**config.mk**
```make
export PLATFORM = asap7
export DESIGN_NAME = uart_tx_fifo
export DESIGN_NICKNAME = d
export VERILOG_FILES = /design/src/rtl/uart_pkg.sv /design/src/rtl/uart_fifo_mem.sv /design/src/rtl/uart_tx_fifo.sv
export SDC_FILE = /design/constraint.sdc
export NUM_CORES = 1
export LEC_CHECK = 0
export ABC_CLOCK_PERIOD_IN_PS = 1115
export BUFFER_PORTS_ARGS = -buffer_cell BUFx2_ASAP7_75t_R
export CELL_PAD_IN_SITES_DETAIL_PLACEMENT = 2
export CELL_PAD_IN_SITES_GLOBAL_PLACEMENT = 2
export CORE_MARGIN = 1
export CORE_UTILIZATION = 40
export CORNER = TC
export DETAILED_ROUTE_END_ITERATION = 12
export GPL_TIMING_DRIVEN = 0
export PLACE_DENSITY = 0.81
export RECOVER_POWER = 50
export SLEW_MARGIN = 40
export SYNTH_ARGS = -nofsm -noshare
export SYNTH_HDL_FRONTEND = slang
export SYNTH_SLANG_ARGS = --single-unit
```
**constraint.sdc**
```tcl
# times in ps, capacitances in fF
create_clock -name clk -period 1115 [get_ports clk]
set_input_delay 278.75 -clock clk [delete_from_list [all_inputs] [get_ports clk]]
set_output_delay 278.75 -clock clk [all_outputs]
set_load 2 [all_outputs]
```
**src/rtl/uart_pkg.sv**
```systemverilog
// rtl/uart_pkg.sv - shared UART byte width and TX FIFO handshake state encoding
package uart_pkg;

  localparam int UART_DATA_W = 8;

  typedef enum logic [1:0] {
    IDLE = 2'd0,
    SEND = 2'd1,
    DONE = 2'd2
  } tx_state_t;

endpackage

```
**src/rtl/uart_fifo_mem.sv**
```systemverilog
// rtl/uart_fifo_mem.sv - byte storage for the TX FIFO, synchronous write, combinational read
module uart_fifo_mem #(
  parameter int DEPTH_LOG2 = 4,
  parameter int DATA_W     = 8
) (
  input  logic                  clk,
  input  logic                  we,
  input  logic [DEPTH_LOG2-1:0] waddr,
  input  logic [DATA_W-1:0]     wdata,
  input  logic [DEPTH_LOG2-1:0] raddr,
  output logic [DATA_W-1:0]     rdata
);

  logic [DATA_W-1:0] mem [2**DEPTH_LOG2];

  always_ff @(posedge clk) begin
    if (we) mem[waddr] <= wdata;
  end

  assign rdata = mem[raddr];

endmodule

```
**src/rtl/uart_tx_fifo.sv**
```systemverilog
// rtl/uart_tx_fifo.sv - byte queue feeding the uart tx_valid/tx_busy handshake
// Optional sticky overflow flag enabled by defining UART_TX_FIFO_OVF_EN.
import uart_pkg::*;

module uart_tx_fifo #(
  parameter int DEPTH_LOG2 = 4,
  parameter int DATA_W     = UART_DATA_W
) (
  input  logic                  clk,
  input  logic                  rstb,
  input  logic                  wr_valid,
  input  logic [DATA_W-1:0]     wr_data,
  output logic                  wr_ready,
  output logic                  tx_valid,
  output logic [DATA_W-1:0]     tx_data,
  input  logic                  tx_busy,
  output logic [DEPTH_LOG2:0]   level,
  output logic                  empty,
  output logic                  full,
  output logic                  ovf,
  input  logic                  ovf_clr
);

  localparam int AW = DEPTH_LOG2;
  localparam logic [AW:0] PTR_ONE = {{AW{1'b0}}, 1'b1};

  logic [AW:0]       wptr, rptr;
  logic [DATA_W-1:0] head;
  logic              do_wr, do_pop, tx_valid_next;
  tx_state_t         state, state_next;

  // Extra wrap bit distinguishes full from empty when the low bits match.
  assign empty    = (wptr == rptr);
  assign full     = (wptr[AW] != rptr[AW]) && (wptr[AW-1:0] == rptr[AW-1:0]);
  assign level    = wptr - rptr;
  assign wr_ready = !full;
  assign do_wr    = wr_valid && !full;
  assign do_pop   = (state == IDLE) && !empty && !tx_busy;

  uart_fifo_mem #(.DEPTH_LOG2(DEPTH_LOG2), .DATA_W(DATA_W)) u_mem (
    .clk   (clk),
    .we    (do_wr),
    .waddr (wptr[AW-1:0]),
    .wdata (wr_data),
    .raddr (rptr[AW-1:0]),
    .rdata (head)
  );

  always_ff @(posedge clk or negedge rstb) begin
    if (!rstb) begin
      wptr    <= '0;
      rptr    <= '0;
      tx_data <= '0;
    end else begin
      if (do_wr) wptr <= wptr + PTR_ONE;
      if (do_pop) begin
        rptr    <= rptr + PTR_ONE;
        tx_data <= head;
      end
    end
  end

  always_ff @(posedge clk or negedge rstb) begin
    if (!rstb) begin
      state    <= IDLE;
      tx_valid <= 1'b0;
    end else begin
      state    <= state_next;
      tx_valid <= tx_valid_next;
    end
  end

  // tx_valid is held through SEND until busy is seen while it is already asserted.
  always_comb begin
    state_next    = state;
    tx_valid_next = 1'b0;
    case (state)
      IDLE: if (do_pop) state_next = SEND;
      SEND: begin
        if (tx_valid && tx_busy) state_next = DONE;
        else                     tx_valid_next = 1'b1;
      end
      DONE: if (!tx_busy) state_next = IDLE;
      default: state_next = IDLE;
    endcase
  end

`ifdef UART_TX_FIFO_OVF_EN
  always_ff @(posedge clk or negedge rstb) begin
    if (!rstb)                 ovf <= 1'b0;
    else if (wr_valid && full) ovf <= 1'b1;
    else if (ovf_clr)          ovf <= 1'b0;
  end
`else
  logic unused_ovf_clr;
  assign unused_ovf_clr = ovf_clr;
  assign ovf            = 1'b0;
`endif

endmodule

```
# Word-level counts from Yosys, hierarchy flattened
# Memories as Yosys holds them, arrays and structs flattened. A register that Yosys moved wholly into a read port is not among the register bits.
# Cells that the tools add are included.
# classes
n_eq_ne	8
mux	8
addsub	3
mul	0
order_cmp	0
reduce_logical	11
n_shift	0
n_div	0
n_bitwise	0
# op_table
operator	count
adder 5 x 1 -> 5 bit, second input constant	2
two-way mux 2 bit	3
!= test 2 bit, second input constant	3
one-hot mux 2 bit (3 select lines)	1
== test 5 bit	1
logical AND 1 bit	5
subtractor 5 bit	1
== test 4 bit	1
logical NOT 1 bit	4
two-way mux 1 bit	4
AND reduction 3 bit	1
== test 2 x 1 -> 1 bit, second input constant	1
== test 2 bit, second input constant	1
logical NOT 2 bit	1
!= test 1 bit	1
# word_totals
reg_bits	13
mem_bits_ro	0
out_inout_bits	18
elab_cells	35
ram_bits	128
latchBits	0
n_memories	1
# mem_list
memory	depth	width	read_ports	rd_ports_with_merged_regs	write_ports	line_no	rtl
u_mem.mem	16	8	1	1	1	uart_fifo_mem.sv:14	logic [DATA_W-1:0] mem [2**DEPTH_LOG2];

# Depth between registers and ports, before layout
# Gate-level depths: netlist (run 1).
# depth
ltp_word	6
mapped_depth	10
ltp_nobuf	6

# Hierarchy
# A second synthesis (run 1) with hierarchy kept.
# hier_totals
cells_unflattened	805
area_unflattened_um2	107.382
# modules_own_cells
mod	seq_area_each_um2	area_per_inst_um2	n_inst	cells_each
uart_fifo_mem	37.325	90.454	1	694
uart_tx_fifo	7.961	16.927	1	111

# Least setup slack after synthesis (run 1)
# OpenSTA, ideal clock, no wires.
# synth_path
path_kind	register to output
startpoint	reg rptr[0]
endpoint	out level[4]
arrival_time_ps	280.7
path_stages_with_launch	8
path_slack_ps	555.6
n_path_buf	1
cell_sequence	DFFASRHQNx1 INVx1 BUFx2 AND2x2 FAx1 MAJx2 MAJx2 XNOR2x2
# synth_via
elab_chain_len	1
# synth_rtl
item	line_no	rtl
start, declared	uart_tx_fifo.sv:27	logic [AW:0] wptr, rptr;
start signal, assigned	uart_tx_fifo.sv:57	rptr <= rptr + PTR_ONE;
subtractor 5 bit	uart_tx_fifo.sv:35	assign level = wptr - rptr;
end, declared	uart_tx_fifo.sv:17	output logic [DEPTH_LOG2:0] level,
# Every way passes these cells.

# Worst setup path in the final report (run 1)
# Ends and elaborated chain as after synthesis.

==> qor.yml, run 1 <==
cells_and_area:
  layout.cells.non_filler: 986
  multi_input_area_sq_um: 50.2
  nets: 870
  final_util_pct: 45.4
  drive_gt1_share_pct: 30.5
  regArea_sq_um: 45.3
  area_growth_pct: 11.4
  design_area_sq_um: 117
  diodes: 0
  n_fill_cell: 1619
critical_path:
  end_kind: "output pin"
  timing.rr.start: "rptr[2]"
  crit_chain: "INVx1, BUFx2, AND2x2, FAx1, MAJx2, MAJx2, XNOR2x2, BUFx2"
  worstPathMaxFanout: 10
  cp.depth: 8
  cp-endpoint: "level[4]"
  slowest_delay_ps: 86
  startpoint_type: "flip-flop"
  worstPathArrival_ps: 445
  cp.buffers_inverters: 3
  timing.rr.end: "u_mem.mem[12][6]"
  crit_required_ps: 836
  cpMaxStageDelayCell: "DFFASRHQNx1"
  worst-r2r-setup-slack_ps: 728
  rr_worst_depth: 9
  crit_family: "buffers and inverters"
  path_class: "reg2out"
  crit_start: "rptr[0]"
floorplanning:
  die_w_microns: 18.2
  core_area_sq_um: 257
  num_rows: 59
  ios: 31
  die_h_microns: 18.2
  initial_utilization_pct: 40.7
  dieArea_sq_um: 330
cts:
  clockBufferDepth: 2
  cts_root_buf: "BUFx4"
  cts_resized: 0
  cts.clk_slew.worst_paths_ps: 19
  postCtsSetupBuffers: 0
  cts_buffers: 17
  clock-sinks: 149
  cts-hold-fix-buffers: 0
  cts_tree: "built"
  cts.htree.levels: 4
  clk_latency_ps: 86
power_and_ir_drop:
  p_per_area_nw_per_um2: 8540
  vdd_drop_max_mv: 3.58
  p_leak_nw: 90.2
sta:
  rsz0062_at_grt: "no"
  skew_ps: 6.40
  min_period_ps: 724
  setup_slack_ps: 391
  max_freq_mhz: 1380
  relSlewSlack_pct: 68.2
  finalSetupViolCount: 0
  finalSetupTns_ps: 0
  drv_slew: 0
  finalHoldViolations: 0
  worst_pin_slew_ps: 102
  period_share_pct: 64.9
global_route:
  track_usage_pct: 10.8
  grt_max_degree: 22
  grt_pass1_vias: 7199
  overflow: 0
  grt_pass1_wl_mm: 4.26
status:
  status: "finished, final reports clean"
synth:
  syn_inst: 788
  async_flop_share_pct: 14.1
  netlist_area_sq_um: 105
  yosysSeqAreaShare_pct: 43.2
  synth-main-ff-cell: "DFFHQNx1"
  yosysUniqueCellTypes: 39
  synth-seq-cells: 149
  ys_warn_count: 1
  syn_avg_cell_area_sq_um: 0.133
placement:
  place_inst: 954
  port_buffers: 28
  dp_hpwl_mm: 2.06
  placed_area_sq_um: 111
  pre_cts_ws_ps: 487
  gp_congestion: 0.591
routing:
  ant_nets: 0
  vias_per_cell: 7.56
  routedWlPerCell_microns: 2.92
  first_iter_violations: 182
  vias: 7454
  drc: 0
  wl_mm: 2.88
  first_pass_iters: 4
worst_hold_path:
  hold_path.class: "reg2reg"
run:
  maxCapViolCount: 0
-- where the power goes --
part | internal [W] | switching (W)
logic | 0.000240 | 0.000228
registers | 0.000310 | 0.0000648
clock network | 0.0000817 | 0.0000719
-- worst min-delay path by stage --
stage / cells past startpoint / slack (ps) / from / to
after global routing: 1 / 53 / u_mem.mem[15][3] / u_mem.mem[15][3]
final: 1 / 52 / u_mem.mem[15][3] / u_mem.mem[15][3]
after CTS: 1 / 52 / u_mem.mem[15][7] / u_mem.mem[15][7]
after detailed placement: 1 / 52 / u_mem.mem[15][7] / u_mem.mem[15][7]
after floorplan: 1 / 49 / u_mem.mem[15][3] / u_mem.mem[15][3]
after global placement: 1 / 51 / u_mem.mem[15][3] / u_mem.mem[15][3]
-- routing by layer --
layer | wire [microns] | part of all wire, % | global-route usage (%)
M4 | 226 | 7.9 | 2.38
M7 | 0 | 0 | 0
M2 | 1130 | 39 | 24.7
M3 | 1480 | 52 | 23.4
M5 | 40 | 1.4 | 1.85
M6 | 0 | 0 | 0
-- metrics by stage --
| step | total power, W | hold slack [ps] |
|---|---|---|
| 6_report | 0.000997 | 52.5 |
| 5_1_grt | 0.00103 | 53.4 |
| 4_1_cts | 0.00100 | 52.3 |
| 3_5_place_dp | 0.000847 | 52.3 |
| 3_3_place_gp | 0.000836 | 50.9 |
| 2_1_floorplan | 0.000760 | 49.4 |
-- worst register-to-register path, stage delays in order (launching register included) --
cell and delay (ps):
DFFASRHQNx1 71, BUFx3 36, XNOR2x1 27, AND5x2 40
INVx5 19, BUFx12f 23, AND5x1 70, BUFx2 51
NOR2x1 18, AO21x2 26
-- cell usage in the layout, fill, tap and decap left out, types with 21 or more instances in the layout --
| cell | instances |
|---|---|
| AND2x2 | 28 |
| AO21x1 | 116 |
| BUFx2 | 81 |
| DFFASRHQNx1 | 21 |
| DFFHQNx1 | 128 |
| INVx1 | 65 |
| NAND2x1 | 74 |
| NOR2x1 | 108 |
| OA211x2 | 52 |
| OA21x2 | 25 |
| TIEHIx1 | 21 |
-- flip-flops by register name (all words and copies together), names as in the netlist --
name / count
tx_data: 8
rptr: 5
state: 2
tx_valid: 1
u_mem.mem: 128
wptr: 5
-- cells in the mapped netlist (9+ instances only) --
cell         count  area, sq um
XNOR2x2         12         1.92
AOI22x1          9         1.31
NOR2x1         108         9.45
OA21x2          25         2.55
DFFASRHQNx1     21         7.96
BUFx3           11        0.962
NAND2x1         74         6.47
INVx1           65         2.84
OR3x1           10        0.875
DFFHQNx1       128         37.3
OA211x2         52         6.07
AO21x1         116         10.1
BUFx2           46         3.35
AND2x2          28         2.45
-- area by class of cell --
type	instances	share of cell area, %
inverter	66	2.52
clock inverter	13	2.04
tie	22	0.825
sequential	149	38.8
clock buffer	19	3.41
timing repair buffer	28	1.75
buffer	66	4.66
multi-input combinational	505	43.0
tap	118	2.95
-- logic make-up after synthesis --
family                     share of synthesized area [%]
buffers and inverters                               8.27
AOI/OAI and AO/OA                                   22.2
DFF                                                 43.2
xor gates and xnor gates                            2.65
other                                             0.0835
adders and majority gates                          0.640
and+or+nand+nor                                     22.9
(Power assumes the default switching activity.)
==> run 2, diff against run 1 <==
--- a/config.mk
+++ b/config.mk
@@ -5,12 +5,12 @@
 export SDC_FILE = /design/constraint.sdc
 export NUM_CORES = 1
 export LEC_CHECK = 0
-export ABC_CLOCK_PERIOD_IN_PS = 1115
+export ABC_CLOCK_PERIOD_IN_PS = 630
 export BUFFER_PORTS_ARGS = -buffer_cell BUFx2_ASAP7_75t_R
 export CELL_PAD_IN_SITES_DETAIL_PLACEMENT = 2
 export CELL_PAD_IN_SITES_GLOBAL_PLACEMENT = 2
 export CORE_MARGIN = 1
-export CORE_UTILIZATION = 40
+export CORE_UTILIZATION = 38
 export CORNER = TC
 export DETAILED_ROUTE_END_ITERATION = 12
 export GPL_TIMING_DRIVEN = 0
==> constraint.sdc (replaced) <==
# times in ps, capacitances in fF
create_clock -name clk -period 630 [get_ports clk]
set_input_delay 157.5 -clock clk [delete_from_list [all_inputs] [get_ports clk]]
set_output_delay 157.5 -clock clk [all_outputs]
set_load 2 [all_outputs]
==> run 2 against run 1 <==
  * First-iteration DRC count fell by 28%
  * Clock-buffer cell count rose by 6
  * Sequential cell count did not move
  * Worst hold slack got worse by 0.33 ps
  * Critical path depth did not move
  * Die area rose by 4.7%
  * Design area rose by 0.10%
  * Wire length fell by 2.4%
  * Register-to-register slack got worse by 530 ps
  * Largest power group unchanged
==> qor.yml, run 2 (synthesis gave the netlist of run 1 again) <==
routing:
  wl_m3_mm: 1.40
  first_pass_iters: 4
  vias_per_cell: 7.46
  first_iter_violations: 131
  ant_nets: 0
  m2Wirelength_mm: 1.17
  wl_mm: 2.81
  m4_length_microns: 200
  drc: 0
  vias: 7368
  routedWlPerCell_microns: 2.84
cells_and_area:
  final_util_pct: 42.9
  nets: 870
  area_growth_pct: 11.5
  drive_gt1_share_pct: 30.4
  n_fill_cell: 1705
  top_register: "u_mem.mem"
  reg.largest.list: "u_mem.mem: 128 flops, tx_data: 8 flops"
  diodes: 0
  layout_commonest_cell: "DFFHQNx1"
  mostFrequentLayoutCells: "DFFHQNx1, AO21x1, NOR2x1"
  largest_reg_flops: 128
floorplanning:
  die_h_microns: 18.6
  ios: 31
  core_area_sq_um: 272
  dieArea_sq_um: 346
  die_w_microns: 18.6
  num_rows: 61
  initial_utilization_pct: 38.5
cts:
  clk_latency_ps: 86
  cts_tree: "built"
  postCtsSetupBuffers: 0
  cts_resized: 0
  cts.clk_slew.worst_paths_ps: 17
  clockBufferDepth: 2
  cts_root_buf: "BUFx4"
  cts_buffers: 17
  clock-sinks: 149
  cts.htree.levels: 4
  cts-hold-fix-buffers: 0
placement:
  gp_congestion: 0.599
  pre_cts_ws_ps: 120
  port_buffers: 28
  dp_hpwl_mm: 2.00
sta:
  finalSetupViolCount: 0
  period_share_pct: 95.3
  skew_ps: 6.42
  worst_pin_slew_ps: 101
  finalSetupTns_ps: 0
  max_freq_mhz: 1660
  drv_slew: 0
  rsz0062_at_grt: "no"
  relSlewSlack_pct: 68.4
  finalHoldViolations: 0
  setup_slack_ps: 29.3
  min_period_ps: 601
global_route:
  grt_pass1_wl_mm: 4.12
  grt_max_degree: 22
  overflow: 0
  track_usage_pct: 9.99
  grt_pass1_vias: 6921
critical_path:
  crit_start: "rptr[0]"
  worst-r2r-setup-slack_ps: 196
  worstPathArrival_ps: 443
  path_class: "reg2out"
  crit_required_ps: 473
  startpoint_type: "flip-flop"
  worstPathMaxFanout: 10
  timing.rr.start: "rptr[2]"
  end_kind: "output pin"
power_and_ir_drop:
  p_per_area_nw_per_um2: 15400
  p_leak_nw: 91.2
  vdd_drop_max_mv: 5.33
worst_hold_path:
  hp-start: "u_mem.mem[15][0]"
  hold_path.class: "reg2reg"
status:
  status: "finished, final reports clean"
run:
  maxCapViolCount: 0
==> run 2: cell count changes in the layout (fill, tap and decap cells not counted), moves of 2 or more <==
cell          change
BUFx10            +2
INVx5             -5
BUFx4f            +2
BUFx24            +3
CKINVDCx5p33      -3
BUFx2             +4
BUFx3             -4
==> run 2: where the power goes <==
part           total (W)  internal, W  switching, W  leakage, nW
Combinational   0.000821     0.000422      0.000399         48.7
Clock           0.000316     0.000198      0.000118         9.38
Sequential      0.000663     0.000549      0.000114         33.1
==> run 2: per-layer routing <==
layer	track usage [%]	vias to the layer above	part of all wire (%)
M7	0	-	0
M6	0	0	0
M5	1.90	0	1.4
M4	2.20	38	7.1
M3	20.7	311	50
M2	23.8	4301	42
M1	-	2718	-
==> run 2: per-stage QoR <==
step	hold slack [ps]	cells	area [sq um]	total power [W]
6_report	52.1	988	117	0.00180
5_1_grt	54.0	988	117	0.00185
4_1_cts	52.4	988	118	0.00181
3_5_place_dp	51.3	958	111	0.00149
3_3_place_gp	51.5	958	111	0.00148
2_1_floorplan	49.4	808	106	0.00134
==> run 2: area by class of cell <==
cell class / instances / area (sq um) / area share, %
plain buffers: 66 / 5.26 / 4.51
clock buffers: 25 / 5.76 / 4.93
clock inverters: 5 / 0.700 / 0.599
inverters: 66 / 2.89 / 2.47
multi-input cells: 505 / 50.3 / 43.1
flip-flops and latches: 149 / 45.3 / 38.8
well taps: 122 / 3.56 / 3.05
tie cells: 22 / 0.962 / 0.824
repair buffers: 28 / 2.04 / 1.75
==> run 2: final timing paths <==
path / end / cells after the start
max: level[4] / 8
min: u_mem.mem[15][0] / 1
max reg2reg: u_mem.mem[7][7] / 9
min reg2reg: u_mem.mem[15][0] / 1
max in group asynchronous: tx_data[3] / 1
min in group asynchronous: wptr[2] / 1
==> run 2: critical path, cell delays in order (launching register included) <==
cell         delay, ps
DFFASRHQNx1         81
INVx1               42
BUFx2               49
AND2x2              31
FAx1                36
MAJx2               34
MAJx2               24
XNOR2x2             34
BUFx2               21
==> run 3, diff against run 2 <==
--- a/config.mk
+++ b/config.mk
@@ -19,4 +19,6 @@
 export SLEW_MARGIN = 40
 export SYNTH_ARGS = -nofsm -noshare
 export SYNTH_HDL_FRONTEND = slang
+export SYNTH_HIERARCHICAL = 1
+export SYNTH_MINIMUM_KEEP_SIZE = 0
 export SYNTH_SLANG_ARGS = --single-unit
==> run 3 against run 2 <==
  * Maximum frequency is 9.8% higher
  * Die area is 2.3% higher
  * Critical path depth is 2 lower
  * First-iteration DRC count is 8.4% lower
  * Highest routed layer unchanged
  * Total power is 2.9% higher
  * Area after synthesis is 2.5% higher
  * Clock skew is 0.24 ps lower
  * Cell count is 1.9% higher
  * Sequential cell count stayed put
==> qor.yml, run 3 <==
status:
  status: "finished, final reports clean"
critical_path:
  end_kind: "output pin"
  path_class: "reg2out"
  crit_required_ps: 473
  worstPathArrival_ps: 389
  startpoint_type: "flip-flop"
  worstPathMaxFanout: 7
routing:
  drc: 0
  routedWlPerCell_microns: 2.67
  vias_per_cell: 7.16
  m4_length_microns: 163
  ant_nets: 0
  vias: 7212
  first_iter_violations: 120
  wl_m3_mm: 1.35
  wl_mm: 2.69
  m2Wirelength_mm: 1.15
  first_pass_iters: 4
cts:
  cts-hold-fix-buffers: 0
  postCtsSetupBuffers: 0
  cts.clk_slew.worst_paths_ps: 17
  cts_root_buf: "BUFx4"
  cts_tree: "built"
  cts_buffers: 17
  clk_latency_ps: 86
  cts_resized: 0
  cts.htree.levels: 4
  clock-sinks: 149
  clockBufferDepth: 2
cells_and_area:
  nets: 887
  final_util_pct: 43.1
  n_fill_cell: 1703
  diodes: 0
  top_register: "u_mem/mem"
  largest_reg_flops: 128
  mostFrequentLayoutCells: "NAND2x1, DFFHQNx1, OA21x2"
  layout_commonest_cell: "NAND2x1"
  design_area_sq_um: 119
  drive_gt1_share_pct: 40.7
  area_growth_pct: 10.7
  reg.largest.list: "u_mem/mem: 128 flops, tx_data: 8 flops"
power_and_ir_drop:
  p_leak_nw: 97.7
  power_w: 0.00185
  vdd_drop_max_mv: 3.18
  p_per_area_nw_per_um2: 15600
synth:
  ys_top_cells_by_count: "NAND2x1, DFFHQNx1, OA21x2"
  synth_most_common_cell: "NAND2x1"
  yosysSeqAreaShare_pct: 42.2
  synth-seq-cells: 149
  syn_avg_cell_area_sq_um: 0.133
  netlist.area_leader.share_pct: 34.8
  netlist_area_sq_um: 107
  ys_warn_count: 33
  synth-main-ff-cell: "DFFHQNx1"
  syn_inst: 805
  async_flop_share_pct: 14.1
  synthTopCellsByArea: "DFFHQNx1, NAND2x1, OA21x2"
  yosysUniqueCellTypes: 35
  synth_top_cell_by_area: "DFFHQNx1"
sta:
  relSlewSlack_pct: 70.5
  period_share_pct: 86.8
  finalSetupTns_ps: 0
  min_period_ps: 547
  setup_slack_ps: 83.1
  finalHoldViolations: 0
  worst_pin_slew_ps: 94.4
  max_freq_mhz: 1830
  finalSetupViolCount: 0
  rsz0062_at_grt: "no"
  skew_ps: 6.18
  drv_slew: 0
run:
  maxCapViolCount: 0
global_route:
  grt_pass1_wl_mm: 4.00
  overflow: 0
  grt_pass1_vias: 6899
  track_usage_pct: 9.21
  grt_max_degree: 22
placement:
  port_buffers: 28
  placed_area_sq_um: 114
  gp_congestion: 0.563
  dp_hpwl_mm: 1.92
  pre_cts_ws_ps: 176
floorplanning:
  ios: 31
  num_rows: 61
  core_area_sq_um: 276
  initial_utilization_pct: 38.9
  die_h_microns: 18.8
  die_w_microns: 18.8
  dieArea_sq_um: 354
worst_hold_path:
  hold_path.class: "reg2reg"
==> run 3: changes by cell type after synthesis, moves of 13 or more <==
cell	change
BUFx6f	+22
OA21x2	+73
INVx1	+23
BUFx2	-23
AO21x1	-90
AND2x2	-17
OA211x2	+13
NOR2x1	-73
OA33x2	+14
NAND2x1	+90
==> run 3: final timing paths <==
| check | from | to | slack (ps) | depth (start not counted) |
|---|---|---|---|---|
| hold reg to reg | wptr[3] | wptr[3] | 65 | 1 |
| setup / recovery | rptr[1] | level[4] | 83 | 6 |
| min in group asynchronous | rstb | tx_data[5] | 82 | 1 |
| setup reg to reg | wptr[1] | u_mem/mem[4][5] | 200 | 10 |
| hold / removal | wptr[3] | wptr[3] | 65 | 1 |
| max in group asynchronous | rstb | rptr[4] | 517 | 1 |
==> run 3: report_power, final <==
part	leakage, nW	internal, W	switching, W	total, W
Sequential	32.8	0.000551	0.000120	0.000671
Combinational	55.5	0.000478	0.000387	0.000865
Clock	9.38	0.000192	0.000123	0.000315
Total	97.7	0.00122	0.000630	0.00185
==> run 3: worst max-delay path, cell delays in order, from the launching register on <==
cell         delay [ps]
DFFASRHQNx1          78
INVx1                54
FAx1                 53
MAJx2                40
MAJx2                28
XNOR2x2              28
BUFx2                20
==> run 3: cells by family after synthesis <==
family	count (synthesis)	synth area share [%]
compound gates	220	22.1
buf+inv	162	11.5
fa+ha+maj	4	0.625
xor+xnor	18	2.72
other cells	2	0.0815
simple gates	250	20.8
flops	149	42.2
==> run 3: layer usage <==
layer,global-route usage [%],up-vias,part of all wire (%)
M7,0,-,0
M3,19.2,286,50
M2,21.8,4135,43
M1,-,2762,-
M5,1.76,0,1.2
M4,1.87,29,6.1
M6,0,0,0
==> run 3: cell type report <==
cell class / count / area [sq um] / share of cell area (%)
plain buffers: 70 / 6.65 / 5.60
well taps: 122 / 3.56 / 2.99
clock buffers: 24 / 5.51 / 4.64
repair buffers: 28 / 2.04 / 1.72
clock inverters: 8 / 1.21 / 1.02
flip-flops and latches: 149 / 45.3 / 38.1
tie cells: 22 / 0.962 / 0.810
inverters: 92 / 4.08 / 3.44
multi-input cells: 492 / 49.5 / 41.7
==> run 3: per-stage QoR <==
stage | cells | hold slack (ps)
after global routing | 1007 | 67.1
after CTS | 1007 | 65.9
final | 1007 | 64.6
after floorplan | 825 | 61.9
after detailed placement | 975 | 65.4
after global placement | 975 | 65.0
